`src/rtl/memory_arbiter.sv`:
```
// memory_arbiter
// Shares one memory bus between an instruction-fetch port and a data
// read/write port. A one-entry fetch buffer answers repeated fetches of the
// same word without a bus access. A wait counter aborts a transaction that
// never sees bus_ready and raises a sticky bus_error.
//
// Ports
//   clock, reset                system clock, asynchronous active-low reset
//   if_read_*                   fetch request / result / stall
//   mem_read_*, mem_write_*     data read and write requests / result / stall
//   bus_request .. bus_write_data   registered bus transaction outputs
//   bus_ready, bus_read_data    bus completion and read data
//   bus_error                   sticky timeout flag
//
// state | meaning
// ------+-----------------------------------------------------------
// IDLE  | no bus transaction; arbitrate pending data / fetch requests
// FETCH | instruction fetch on the bus, waiting for bus_ready
// DATA  | data read or write on the bus, waiting for bus_ready
module memory_arbiter #(
   parameter int TIMEOUT_CYCLES = 255
) (
   input  logic        clock,
   input  logic        reset,
   input  logic        if_read_enable,
   input  logic [31:0] if_read_address,
   output logic [31:0] if_read_data,
   output logic        if_stall_request,
   input  logic        mem_read_enable,
   input  logic [31:0] mem_read_address,
   output logic [31:0] mem_read_data,
   input  logic        mem_write_enable,
   input  logic [31:0] mem_write_address,
   input  logic [3:0]  mem_write_select,
   input  logic [31:0] mem_write_data,
   output logic        mem_stall_request,
   output logic        bus_request,
   output logic        bus_write,
   output logic [31:0] bus_address,
   output logic [3:0]  bus_select,
   output logic [31:0] bus_write_data,
   input  logic        bus_ready,
   input  logic [31:0] bus_read_data,
   output logic        bus_error
);

   localparam int CNT_W = (TIMEOUT_CYCLES > 0) ? $clog2(TIMEOUT_CYCLES + 1) : 1;
   localparam logic [CNT_W-1:0] CNT_MAX = CNT_W'(TIMEOUT_CYCLES);
   localparam logic [CNT_W-1:0] CNT_ONE = CNT_W'(1);

   typedef enum logic [1:0] {
      IDLE  = 2'd0,
      FETCH = 2'd1,
      DATA  = 2'd2
   } state_t;

   state_t            state, state_nxt;
   logic [CNT_W-1:0]  wait_cnt;
   logic              prio_fetch;
   logic              buf_valid;
   logic [29:0]       buf_addr;
   logic [31:0]       buf_data;

   logic              fetch_hit;
   logic              fetch_pending;
   logic              data_pending;
   logic              timeout;
   logic              xfer_done;
   logic              fetch_done;
   logic              data_done;
   logic [31:0]       rdata;
   logic              grant_fetch;
   logic              grant_data;

   assign fetch_hit     = buf_valid & if_read_enable & (if_read_address[31:2] == buf_addr);
   assign fetch_pending = if_read_enable & ~fetch_hit;
   assign data_pending  = mem_read_enable | mem_write_enable;
   assign timeout       = (wait_cnt == CNT_MAX);
   // bus_ready wins over a coincident timeout, so the transfer ends normally.
   assign xfer_done     = (state != IDLE) & (bus_ready | timeout);
   assign fetch_done    = (state == FETCH) & xfer_done;
   assign data_done     = (state == DATA) & xfer_done;
   assign rdata         = bus_ready ? bus_read_data : 32'h0;

   always_comb begin
      state_nxt   = state;
      grant_fetch = 1'b0;
      grant_data  = 1'b0;
      case (state)
         IDLE: begin
            if (data_pending && (!fetch_pending || !prio_fetch)) begin
               state_nxt  = DATA;
               grant_data = 1'b1;
            end else if (fetch_pending) begin
               state_nxt   = FETCH;
               grant_fetch = 1'b1;
            end
         end
         FETCH, DATA: begin
            if (xfer_done) state_nxt = IDLE;
         end
         default: state_nxt = IDLE;
      endcase
   end

   assign if_read_data      = fetch_done ? rdata : (fetch_hit ? buf_data : 32'h0);
   assign if_stall_request  = if_read_enable & ~fetch_hit & ~fetch_done;
   assign mem_read_data     = (data_done & ~bus_write) ? rdata : 32'h0;
   assign mem_stall_request = data_pending & ~data_done;

   always_ff @(posedge clock or negedge reset) begin
      if (!reset) state <= IDLE;
      else        state <= state_nxt;
   end

   always_ff @(posedge clock or negedge reset) begin
      if (!reset) begin
         bus_request    <= 1'b0;
         bus_write      <= 1'b0;
         bus_address    <= 32'h0;
         bus_select     <= 4'h0;
         bus_write_data <= 32'h0;
         bus_error      <= 1'b0;
         wait_cnt       <= '0;
         prio_fetch     <= 1'b0;
         buf_valid      <= 1'b0;
         buf_addr       <= 30'h0;
         buf_data       <= 32'h0;
      end else begin
         if (grant_fetch) begin
            bus_request    <= 1'b1;
            bus_write      <= 1'b0;
            bus_address    <= if_read_address;
            bus_select     <= 4'hF;
            bus_write_data <= 32'h0;
            wait_cnt       <= '0;
         end else if (grant_data) begin
            // a write beats a simultaneous read
            bus_request    <= 1'b1;
            bus_write      <= mem_write_enable;
            bus_address    <= mem_write_enable ? mem_write_address : mem_read_address;
            bus_select     <= mem_write_enable ? mem_write_select : 4'hF;
            bus_write_data <= mem_write_enable ? mem_write_data : 32'h0;
            wait_cnt       <= '0;
         end else if (xfer_done) begin
            bus_request <= 1'b0;
            bus_write   <= 1'b0;
         end else if (state != IDLE) begin
            wait_cnt <= wait_cnt + CNT_ONE;
         end

         if (xfer_done && !bus_ready) bus_error <= 1'b1;

         if (fetch_done)     prio_fetch <= 1'b0;
         else if (data_done) prio_fetch <= 1'b1;

         // A completed fetch refills the buffer even if the requester has
         // moved on; an aborted fetch or an overlapping write kills it.
         if (fetch_done) begin
            if (bus_ready) begin
               buf_valid <= 1'b1;
               buf_addr  <= bus_address[31:2];
               buf_data  <= bus_read_data;
            end else begin
               buf_valid <= 1'b0;
            end
         end else if (data_done && bus_write && (bus_address[31:2] == buf_addr)) begin
            buf_valid <= 1'b0;
         end
      end
   end

endmodule

```
`config.mk`:
```
export PLATFORM = asap7
export DESIGN_NAME = memory_arbiter
export DESIGN_NICKNAME = d
export VERILOG_FILES = /design/src/rtl/memory_arbiter.sv
export SDC_FILE = /design/constraint.sdc
export NUM_CORES = 1
export LEC_CHECK = 0
export ABC_AREA = 1
export BUFFER_PORTS_ARGS = -buffer_cell BUFx2_ASAP7_75t_R
export CAP_MARGIN = 10
export CORE_MARGIN = 1
export CORE_UTILIZATION = 59
export CORNER = BC
export CTS_CLUSTER_SIZE = 8
export DETAILED_ROUTE_END_ITERATION = 10
export PLACE_DENSITY = 0.95
export SYNTH_ARGS = -nofsm -noshare
export SYNTH_HDL_FRONTEND = slang
export SYNTH_SLANG_ARGS = --single-unit
```
`constraint.sdc`:
```
# times in ps, capacitances in fF
create_clock -name clock -period 390 [get_ports clock]
set_clock_uncertainty 15 [all_clocks]
set_input_delay 19.5 -clock clock [delete_from_list [all_inputs] [get_ports clock]]
set_output_delay 19.5 -clock clock [all_outputs]
set_load 1 [all_outputs]
```
# Yosys cells after proc, flatten, opt, wreduce, memory -nomap -nowiden
# Cells that the tools add are included.
# totals
out_inout_bits	137
regBits	145
input_bits	170
# classes
n_reduce_logical	19
n_eq_ne	8
add_sub_neg	1
bitwise	15
n_mux	36
# op_table
operator	count
two-way mux 32 bit	10
equality test 30 bit	2
two-way mux 8 bit	4
two-way mux 1 bit	15
two-way mux 4 bit	3
bitwise AND 1 bit	9
adder 8 x 1 -> 8 bit, second input constant	1
equality test 8 bit, second input constant	1
nonzero test 2 bit	4
two-way mux 2 bit	3
AND reduction 2 bit	3
nonzero test 3 bit	2
logical AND 1 bit	4
inverter 1 bit	4
one-hot mux 2 bit (2 select lines)	1
logical NOT 1 bit	3
!= test 3 x 1 -> 1 bit, second input constant	1
!= test 3 bit, second input constant	1
equality test 2 x 1 -> 1 bit, second input constant	1
equality test 2 bit, second input constant	1
logical NOT 2 bit	1
!= test 2 bit, second input constant	1
OR 1 bit	2
OR reduction 2 bit	1
logical OR 1 bit	1

# Longest topological paths before layout
# Gate-level depths: netlist of run 1.
# logic_depth
depth_word	11
mapped_depth	14
ltp_nobuf	12

# Worst setup path before layout of run 1
# No wires, ideal clock.
# synth_path
kind	register to register
startpoint	register buf_addr[25]
endpoint	register bus_write_data[28]
stages_incl_launch_ff	13
setup_time_ps	15.1
arrival_ps	245.4
synth_period_minus_slack_ps	275.6
required_time_ps	359.9
path_slack_ps	114.4
path_cell_list	DFFASRHQNx1 > XOR2x2 > NAND2x1 > NOR2x1 > NAND2x1 > NOR2x1 > AOI21x1 > AOI21x1 > BUFx6f > OAI21x1 > BUFx2 > NAND2x1 > OAI21x1
# synth_via
elab_chain_len	10
word_cells_on_any_way	14
# synth_rtl
element	line_no	source
start, declared	61	logic [29:0] buf_addr;
start signal, assigned	162	buf_addr <= bus_address[31:2];
equality test 30 bit (*)	75	assign fetch_hit = buf_valid & if_read_enable & (if_read_address[31:2] == buf_addr);
bitwise AND 1 bit (*)	75	
inverter 1 bit (*)	76	assign fetch_pending = if_read_enable & ~fetch_hit;
bitwise AND 1 bit (*)	76	
logical NOT 1 bit	91	if (data_pending && (!fetch_pending || !prio_fetch)) begin
logical OR 1 bit	91	
logical AND 1 bit	91	
two-way mux 1 bit	91	
two-way mux 1 bit	89	case (state)
two-way mux 32 bit or nonzero test 2 bit (tied branches)	--	
end signal, assigned	143	bus_write_data <= mem_write_enable ? mem_write_data : 32'h0;
end, declared	41	output logic [31:0] bus_write_data,
# Every way passes the cells marked *; elsewhere a longest branch is shown, timed or not.
# A chain may end at the register's enable or synchronous reset.

# Final worst setup path of run 1
# layout_path
startpoint	register wait_cnt[0]
endpoint	output if_read_data[13]
# layout_via
elab_chain_len	5
# layout_rtl
element	line_no	source
start, declared	58	logic [CNT_W-1:0] wait_cnt;
start signal, assigned	149	wait_cnt <= wait_cnt + CNT_ONE;
equality test 8 bit	78	assign timeout = (wait_cnt == CNT_MAX);
OR 1 bit	80	assign xfer_done = (state != IDLE) & (bus_ready | timeout);
bitwise AND 1 bit	80	
bitwise AND 1 bit	81	assign fetch_done = (state == FETCH) & xfer_done;
two-way mux 32 bit	106	assign if_read_data = fetch_done ? rdata : (fetch_hit ? buf_data : 32'h0);
end, declared	27	output logic [31:0] if_read_data,
# No other way between the ends.

==> results.toml, run 1 <==
[floorplanning]
io-pin-count = 307
coreArea_um2 = 239
horizontal_die_dimension_um = 17.5
dieArea_um2 = 308
rows = 57
floorplan.initialDensity = 0.597
die_height_um = 17.5

[detailed_routing]
totalWireLength_um = 4900
firstDrtPassIters = 4
routed_via_density = 6.95
num_vias = 14400
post_drt_wl_per_cell_um = 2.37
drt_iter0_drc = 270
ant_nets = 0
dr_drc_count = 0

[clock_tree]
tritoncts = "done"
cts-buffers-inserted = 17
ctsHtreeMaxLevel = 4
postCtsSetupBuffers = 0
clockRootBuffer = "BUFx4_ASAP7_75t_R"
cts.path.max_buffers = 2
worst_setup_hold_path_clk_slew_ps = 13
clock_sinks = 145
clk_latency_worst_skew_pair_ps = 64

[timing]
achievable-frequency_mhz = 2650
rsz0062_at_grt = "false"
finalWorstPathRequiredPeriod_ps = 377
timing.final.crit_share = 0.966
final-setup-viol-count = 0
timing.setup.tns_ps = 0
whs_ps = 1.62
timing.max_slew.rel_slack = 0.417
hold_viol = 0
tightestPinTransition_ps = 187
worst_slack_ps = 13.3
drv_slew = 0

[place]
port_buffers = 306
finalWeightedCongestion = 0.590
place_worst_setup_slack_ps = 59.2
dp.final_hpwl_um = 2530

[power]
total_leakage_power_nw = 120
report.power.total_mw = 3.85
power_density_mw_per_mm2 = 18600
max-vdd-ir-drop_uv = 8830

[logic_synthesis]
yosysWarningCount = 1
ys_seq_elements = 145
ys.flop_type = "DFFASRHQNx1_ASAP7_75t_R"
synthDistinctLibCells = 26
top_cells_by_area_in_the_synthesized_netlist = "DFFASRHQNx1_ASAP7_75t_R, NAND2x1_ASAP7_75t_R, AO21x1_ASAP7_75t_R"
syn_inst = 1111
async_flop_share = 1.00
synth.top_cell.area_share = 0.386
yosysSeqAreaShare = 0.386
average_cell_area_after_synthesis_um2 = 0.128
synthesis.area_um2 = 142
netlist.top_cell.by_area = "DFFASRHQNx1_ASAP7_75t_R"

[final_layout]
antenna_cells_inserted = 0
fillerInstances = 715
finalNetCount = 2111
final_layout_size_suffix_gt1_frac = 0.486
seqCellArea_um2 = 55.0
area_of_combinational_cells_with_multiple_inputs_um2 = 76.1
area.growth.synth_to_final_pct = 45.2

[global_routing]
global_route_wire_length_before_repair_um = 6830
grt_max_degree = 117
grt-ovfl-total = 0
global_route_usage_over_all_layers = 0.175
first_global_vias = 13100

[min_path]
min_path_type = "input pin to flip-flop"
hold_depth = 7
whs_endpoint = "bus_write_data[30]"
hold_start = "mem_write_data[30]"

[outcome]
outcome = "completed"

[critical_path]
data_required_time_at_the_worst_endpoint_ps = 356
criticalPathCategory = "flip-flop to primary output"
reg2reg_to = "bus_write_data[2]"
crit_start_category = "flip-flop"
worst_r2r_path_depth = 12
crit_path_max_fanout = 21
worstReg2RegStart = "buf_addr[24]"
regToRegSetupSlack_ps = 39
critical_path_arrival_ps = 342
setup.worst_path.end_class = "primary output"

[flow_run]
cap_violations = 0
-- cell usage after synthesis, types with 6 or more instances --
library cell	number
OAI21x1_ASAP7_75t_R	48
NAND3x1_ASAP7_75t_R	33
NAND2x1_ASAP7_75t_R	177
AND2x2_ASAP7_75t_R	104
BUFx3_ASAP7_75t_R	7
INVx1_ASAP7_75t_R	158
AOI22x1_ASAP7_75t_R	6
XNOR2x2_ASAP7_75t_R	36
OR4x1_ASAP7_75t_R	7
AND3x1_ASAP7_75t_R	69
AO21x1_ASAP7_75t_R	132
XOR2x2_ASAP7_75t_R	38
DFFASRHQNx1_ASAP7_75t_R	145
BUFx2_ASAP7_75t_R	51
NOR2x1_ASAP7_75t_R	74
-- per-stage QoR --
step | util | std cells | cell area (um2)
2_1_floorplan | - | 1255 | 149
3_3_place_gp | 0.718 | 1629 | 171
3_5_place_dp | 0.718 | 1629 | 171
4_1_cts | 0.844 | 1998 | 201
5_1_grt | 0.867 | 2068 | 207
6_report | 0.867 | 2068 | 207
-- worst max-delay path by stage --
stage	depth (start not counted)	end	from	slack [ps]
final	11	if_read_data[13]	wait_cnt[0]	13
after global placement	11	if_read_data[13]	wait_cnt[0]	69
after floorplan	12	bus_write_data[28]	buf_addr[25]	114
after detailed placement	11	if_read_data[0]	wait_cnt[0]	59
after CTS	11	if_read_data[0]	wait_cnt[0]	7
after global routing	11	if_read_data[13]	wait_cnt[0]	4
-- cell families after synthesis --
kind of cell | after synthesis | synth area share
xor+xnor | 74 | 0.0833
compound gates | 195 | 0.135
simple gates | 478 | 0.315
flops | 145 | 0.386
other cells | 1 | 0.000307
buf+inv | 218 | 0.0804
-- cell usage in the layout, fill, tap and decap left out, types with 5 or more instances in the layout --
cell,synthesis,routed
BUFx2_ASAP7_75t_R,51,713
XNOR2x2_ASAP7_75t_R,36,36
AO21x1_ASAP7_75t_R,132,132
INVx1_ASAP7_75t_R,158,158
XOR2x2_ASAP7_75t_R,38,38
NOR2x1_ASAP7_75t_R,74,74
OAI21x1_ASAP7_75t_R,48,48
AND2x2_ASAP7_75t_R,104,104
BUFx10_ASAP7_75t_R,0,16
AND3x1_ASAP7_75t_R,69,68
NAND2x1_ASAP7_75t_R,177,175
DFFASRHQNx1_ASAP7_75t_R,145,145
NAND3x1_ASAP7_75t_R,33,33
INVx4_ASAP7_75t_R,0,5
OR4x1_ASAP7_75t_R,7,7
TIEHIx1_ASAP7_75t_R,1,145
AOI22x1_ASAP7_75t_R,6,6
OA22x2_ASAP7_75t_R,5,5
BUFx3_ASAP7_75t_R,7,11
-- power breakdown --
group	total, mW	switching, mW	internal (mW)
logic	2.17	1.10	1.07
clock network	0.579	0.247	0.332
registers	1.11	0.216	0.889
total	3.85	1.56	2.29
-- sequential cells by signal, summed over array words and instances (netlist names) --
| register | cells |
|---|---|
| buf_addr | 30 |
| buf_data | 32 |
| buf_valid | 1 |
| bus_address | 32 |
| bus_error | 1 |
| bus_request | 1 |
| bus_select | 4 |
| bus_write | 1 |
| bus_write_data | 32 |
| prio_fetch | 1 |
| state | 2 |
| wait_cnt | 8 |
-- layer usage --
metal | global-route usage | wire [um] | vias up
M7 | 0 | 0 | -
M6 | 0 | 0 | 0
M5 | 0.0576 | 269 | 0
M4 | 0.0547 | 800 | 255
M3 | 0.386 | 2550 | 1700
M2 | 0.357 | 1280 | 7432
M1 | - | - | 4983
-- final cells by class --
class / instances / area share
flip-flops and latches: 145 / 0.266
clock inverters: 9 / 0.00501
multi-input cells: 747 / 0.368
inverters: 159 / 0.0337
well taps: 114 / 0.0161
tie cells: 145 / 0.0307
clock buffers: 23 / 0.0215
repair buffers: 726 / 0.259
-- repair_timing --
action / CTS / global route
hold buffers: 337 / 69
pin swaps: 0 / 0
endpoints found under the hold margin: 138 / 63
endpoints found under the setup margin: 21 / 21
resized for setup: 1 / 1
-- worst max-delay path: stages, from the launching register on --
cell and delay, ps:
DFFASRHQNx1_ASAP7_75t_R 54, NOR2x1_ASAP7_75t_R 18, AND2x2_ASAP7_75t_R 20, NAND2x1_ASAP7_75t_R 9, NOR2x1_ASAP7_75t_R 15, AND3x1_ASAP7_75t_R 28, NAND2x1_ASAP7_75t_R 13, NAND2x2_ASAP7_75t_R 24
NAND2x2_ASAP7_75t_R 26, BUFx6f_ASAP7_75t_R 27, AO21x1_ASAP7_75t_R 21, BUFx2_ASAP7_75t_R 15
Note: power is estimated with default switching activity, not from simulation.
==> inputs of run 2 (changes only) <==
--- a/constraint.sdc
+++ b/constraint.sdc
@@ -5,2 +5,2 @@
 set_output_delay 19.5 -clock clock [all_outputs]
-set_load 1 [all_outputs]
+set_load 5 [all_outputs]
==> results.toml, run 2 (synthesized netlist as in run 1, its figures left out) <==
[clock_tree]
clockRootBuffer = "BUFx4_ASAP7_75t_R"
cts.path.max_buffers = 2
ctsHtreeMaxLevel = 4
postCtsSetupBuffers = 0
tritoncts = "done"
clk_latency_worst_skew_pair_ps = 64
cts-buffers-inserted = 17
clock_sinks = 145
worst_setup_hold_path_clk_slew_ps = 17

[power]
switchingPower_mw = 1.80
combPwrFrac = 0.597
max-vdd-ir-drop_uv = 8660
total_leakage_power_nw = 119
power.switching_fraction = 0.445
report.power.total_mw = 4.05
internal_pwr_total_mw = 2.25
power_density_mw_per_mm2 = 19600
clkPwrFrac = 0.131
power_frac_seq = 0.272

[place]
place_worst_setup_slack_ps = 77.5
port_buffers = 306
finalWeightedCongestion = 0.591
dp.final_hpwl_um = 2560

[global_routing]
grt_max_degree = 72
global_route_usage_over_all_layers = 0.174
grt-ovfl-total = 0
first_global_vias = 12900
global_route_wire_length_before_repair_um = 6730

[outcome]
failed_checks = "hold timing"
outcome = "finished with violations"

[critical_path]
timing.critical_path.max_delay_family = "simple AND/OR/NAND/NOR gates"
critical_path.cell_chain = "NOR2x1 > AND2x2 > NAND2x1 > NOR2x1 > AND3x1 > NAND2x1 > NAND2x2 > NAND2x1 > BUFx3 > AO21x1 > BUFx2"
critPathSlowestCell = "DFFASRHQNx1_ASAP7_75t_R"
worstReg2RegStart = "buf_addr[1]"
regToRegSetupSlack_ps = 38
criticalPathCategory = "flip-flop to primary output"
worst_r2r_path_depth = 12
crit_start_category = "flip-flop"
setup.worst_path.end_class = "primary output"
reg2reg_to = "bus_address[11]"
critical_path_arrival_ps = 341
crit_path_max_fanout = 21
worstPathBufferInverterCount = 2
data_required_time_at_the_worst_endpoint_ps = 356
critical_path.most_common_cell = "NAND2x1_ASAP7_75t_R"
worstSetupStartpoint = "wait_cnt[0]"
cp_slowest_stage_delay_ps = 54

[timing]
whs_ps = -0.504
timing.setup.tns_ps = 0
drv_slew = 0
rsz0062_at_grt = "false"
hold_viol = 1
finalWorstPathRequiredPeriod_ps = 375
worst_slack_ps = 14.8
achievable-frequency_mhz = 2670
timing.max_slew.rel_slack = 0.397
timing.final.crit_share = 0.962
tightestPinTransition_ps = 193
final-setup-viol-count = 0

[detailed_routing]
m2_wire_length_um = 1300
num_vias = 14400
wl_m4_um = 803
dr_wl_m3_um = 2600
totalWireLength_um = 4970
routed_via_density = 6.93
drt_iter0_drc = 292
firstDrtPassIters = 4
dr_drc_count = 0
post_drt_wl_per_cell_um = 2.39
ant_nets = 0

[min_path]
min_path_type = "input pin to flip-flop"
hold_start = "mem_write_data[17]"
whs_endpoint = "bus_write_data[17]"
hold_depth = 7

[final_layout]
final_layout_size_suffix_gt1_frac = 0.488
finalNetCount = 2122
reg_top3 = "buf_data: 32 flops, bus_address: 32 flops, bus_write_data: 32 flops"
antenna_cells_inserted = 0
mostFrequentLayoutCells = "BUFx2_ASAP7_75t_R, NAND2x1_ASAP7_75t_R, INVx1_ASAP7_75t_R"
area.growth.synth_to_final_pct = 44.9
most_common_cell_after_layout_fill_and_taps_aside = "BUFx2_ASAP7_75t_R"
final_util = 0.865
fillerInstances = 743

[floorplanning]
rows = 57
coreArea_um2 = 239
die_height_um = 17.5
floorplan.initialDensity = 0.597
dieArea_um2 = 308
io-pin-count = 307
horizontal_die_dimension_um = 17.5

[flow_run]
cap_violations = 0
-- run 2: what timing repair did --
action                                 in CTS  in global routing
endpoints found under the hold margin     171                 41
resized for setup                           0                  1
setup endpoints to repair                   0                 21
hold buffers                              334                 82
-- run 2: how the worst max path moves through the flow --
stage	endpoint	slack [ps]	depth (start not counted)
after global routing	if_read_data[18]	5	11
after CTS	if_read_data[6]	11	11
after global placement	if_read_data[10]	79	11
final	if_read_data[17]	15	11
after floorplan	if_read_data[10]	105	11
after detailed placement	if_read_data[6]	77	11
-- run 2: stage by stage --
| step | area, um2 | cells | hold slack, ps |
|---|---|---|---|
| 6_report | 206 | 2079 | -0.504 |
| 5_1_grt | 206 | 2079 | -1.17 |
| 4_1_cts | 200 | 1997 | -28.6 |
| 3_5_place_dp | 171 | 1631 | 14.9 |
| 3_3_place_gp | 171 | 1631 | 15.0 |
| 2_1_floorplan | 149 | 1255 | -12.4 |
-- run 2: tightest hold or removal path, cell delays in order --
cell,delay (ps)
BUFx2_ASAP7_75t_R,10
BUFx2_ASAP7_75t_R,12
BUFx2_ASAP7_75t_R,12
INVx1_ASAP7_75t_R,5
BUFx2_ASAP7_75t_R,13
OAI21x1_ASAP7_75t_R,7
BUFx2_ASAP7_75t_R,13
-- run 2: final cells by class --
class,instances,area (um2),area share
repair buffers,737,54.1,0.262
clock inverters,12,1.02,0.00494
tie cells,145,6.34,0.0307
flip-flops and latches,145,55.0,0.266
inverters,159,6.97,0.0338
well taps,114,3.32,0.0161
multi-input cells,747,76.0,0.368
clock buffers,20,3.69,0.0179
-- run 2: routing by layer --
| metal | global-route usage | part of all wire |
|---|---|---|
| M7 | 0 | 0.00020 |
| M3 | 0.388 | 0.52 |
| M2 | 0.349 | 0.26 |
| M5 | 0.0482 | 0.052 |
| M4 | 0.0589 | 0.16 |
| M6 | 0 | 0.00080 |
-- run 2: power groups by stage --
stage                     clock network (mW)  registers, mW  logic [mW]
after global placement                     0           1.08        2.01
after detailed placement                   0           1.09        2.03
after CTS                              0.520           1.08        2.25
after floorplan                            0           1.07        1.67
final                                  0.528           1.10        2.42
after global routing                   0.539           1.11        2.47
==> inputs of run 3 (changes only) <==
- MAX_ROUTING_LAYER: not set -> M5
==> results.toml, run 3 (synthesized netlist as in run 1, its figures left out) <==
[final_layout]
antenna_cells_inserted = 0
reg_top3 = "buf_data: 32 flops, bus_address: 32 flops, bus_write_data: 32 flops"
final_cell_area_um2 = 206
stdcell_count = 2072
finalNetCount = 2115
area.growth.synth_to_final_pct = 44.9
final_util = 0.865
most_common_cell_after_layout_fill_and_taps_aside = "BUFx2_ASAP7_75t_R"
mostFrequentLayoutCells = "BUFx2_ASAP7_75t_R, NAND2x1_ASAP7_75t_R, INVx1_ASAP7_75t_R"
final_layout_size_suffix_gt1_frac = 0.486

[flow_run]
cap_violations = 0

[floorplanning]
horizontal_die_dimension_um = 17.5
rows = 57
dieArea_um2 = 308
die_height_um = 17.5
coreArea_um2 = 239
floorplan.initialDensity = 0.597
io-pin-count = 307

[timing]
timing.setup.tns_ps = 0
tightestPinTransition_ps = 269
timing.final.crit_share = 0.963
hold_viol = 1
rsz0062_at_grt = "false"
timing.max_slew.rel_slack = 0.159
whs_ps = -0.423
finalWorstPathRequiredPeriod_ps = 375
drv_slew = 0
worst_slack_ps = 14.6
achievable-frequency_mhz = 2660
final-setup-viol-count = 0

[place]
port_buffers = 306
dp.final_hpwl_um = 2560
numPlacedInstances = 1631
finalWeightedCongestion = 0.632
place_worst_setup_slack_ps = 75.8
placement_cell_area_um2 = 171

[power]
max-vdd-ir-drop_uv = 10500
report.power.total_mw = 4.05
power_density_mw_per_mm2 = 19600
total_leakage_power_nw = 119

[critical_path]
critical_path_arrival_ps = 341
crit_start_category = "flip-flop"
worstReg2RegStart = "buf_addr[8]"
worst_r2r_path_depth = 12
data_required_time_at_the_worst_endpoint_ps = 356
setup.worst_path.end_class = "primary output"
criticalPathCategory = "flip-flop to primary output"
regToRegSetupSlack_ps = 37
crit_path_max_fanout = 21
reg2reg_to = "bus_write_data[31]"

[clock_tree]
clk_latency_worst_skew_pair_ps = 63
postCtsSetupBuffers = 0
clock_sinks = 145
cts.path.max_buffers = 2
worst_setup_hold_path_clk_slew_ps = 14
cts-buffers-inserted = 17
tritoncts = "done"
ctsHtreeMaxLevel = 4
clockRootBuffer = "BUFx4_ASAP7_75t_R"

[detailed_routing]
routed_via_density = 6.83
dr_drc_count = 0
totalWireLength_um = 4820
drt_iter0_drc = 250
post_drt_wl_per_cell_um = 2.33
ant_nets = 0
firstDrtPassIters = 4
num_vias = 14200

[min_path]
hold_start = "mem_write_data[11]"
min_path_type = "input pin to flip-flop"
hold_depth = 7
whs_endpoint = "bus_write_data[11]"

[global_routing]
global_route_wire_length_before_repair_um = 6740
grt_max_degree = 69
first_global_vias = 12700
global_route_usage_over_all_layers = 0.226
grt-ovfl-total = 0

[outcome]
outcome = "finished with violations"
failed_checks = "hold timing"
## run 3: changes by cell type in the layout (fill, tap and decap cells not counted), sizes merged
cell     before  now
CKINVDC       0    1
BUF         757  749
## run 3: final cells by class
class / count / area (um2)
Timing Repair Buffer: 730 / 53.6
Clock buffer: 19 / 3.72
Sequential cell: 145 / 55.0
Fill cell: 753 / 32.1
Tap cell: 114 / 3.32
Inverter: 159 / 6.97
Clock inverter: 13 / 1.43
Tie cell: 145 / 6.34
Multi-Input combinational cell: 747 / 76.0
## run 3: timing repair
action	CTS	global route
resized for setup	0	1
endpoints found under the setup margin	0	21
hold buffers	334	75
hold endpoints to repair	177	33
## run 3: layer usage
| layer | vias up | wire length, um | global-route usage |
|---|---|---|---|
| M7 | - | 0 | - |
| M6 | 0 | 0 | - |
| M2 | 7312 | 1310 | 0.360 |
| M1 | 4991 | - | - |
| M4 | 235 | 748 | 0.0517 |
| M5 | 0 | 242 | 0.0591 |
| M3 | 1621 | 2520 | 0.375 |
## run 3: worst max path at each step
| stage | to | slack [ps] | from |
|---|---|---|---|
| finish | if_read_data[15] | 15 | wait_cnt[0] |
| global route | if_read_data[16] | 6 | wait_cnt[0] |
| CTS | if_read_data[8] | 12 | wait_cnt[0] |
| detailed placement | bus_write_data[13] | 76 | buf_addr[24] |
| global placement | bus_write_data[3] | 81 | buf_addr[25] |
| floorplan | if_read_data[10] | 105 | wait_cnt[0] |
## run 3: critical path, cell delays in order, from the launching register on
cell and delay, ps:
DFFASRHQNx1_ASAP7_75t_R 53, NOR2x1_ASAP7_75t_R 18, AND2x2_ASAP7_75t_R 20, NAND2x1_ASAP7_75t_R 9
NOR2x1_ASAP7_75t_R 16, AND3x1_ASAP7_75t_R 29, NAND2x1_ASAP7_75t_R 13, NAND2x2_ASAP7_75t_R 22
NAND2x1_ASAP7_75t_R 17, BUFx3_ASAP7_75t_R 28, AO21x1_ASAP7_75t_R 24, BUFx2_ASAP7_75t_R 21
## run 3: power breakdown
group	switching, mW	total [mW]	internal (mW)	leakage [nW]
clock network	0.259	0.547	0.287	4.45
registers	0.211	1.10	0.890	16.3
logic	1.33	2.40	1.08	98.6
total	1.80	4.05	2.25	119
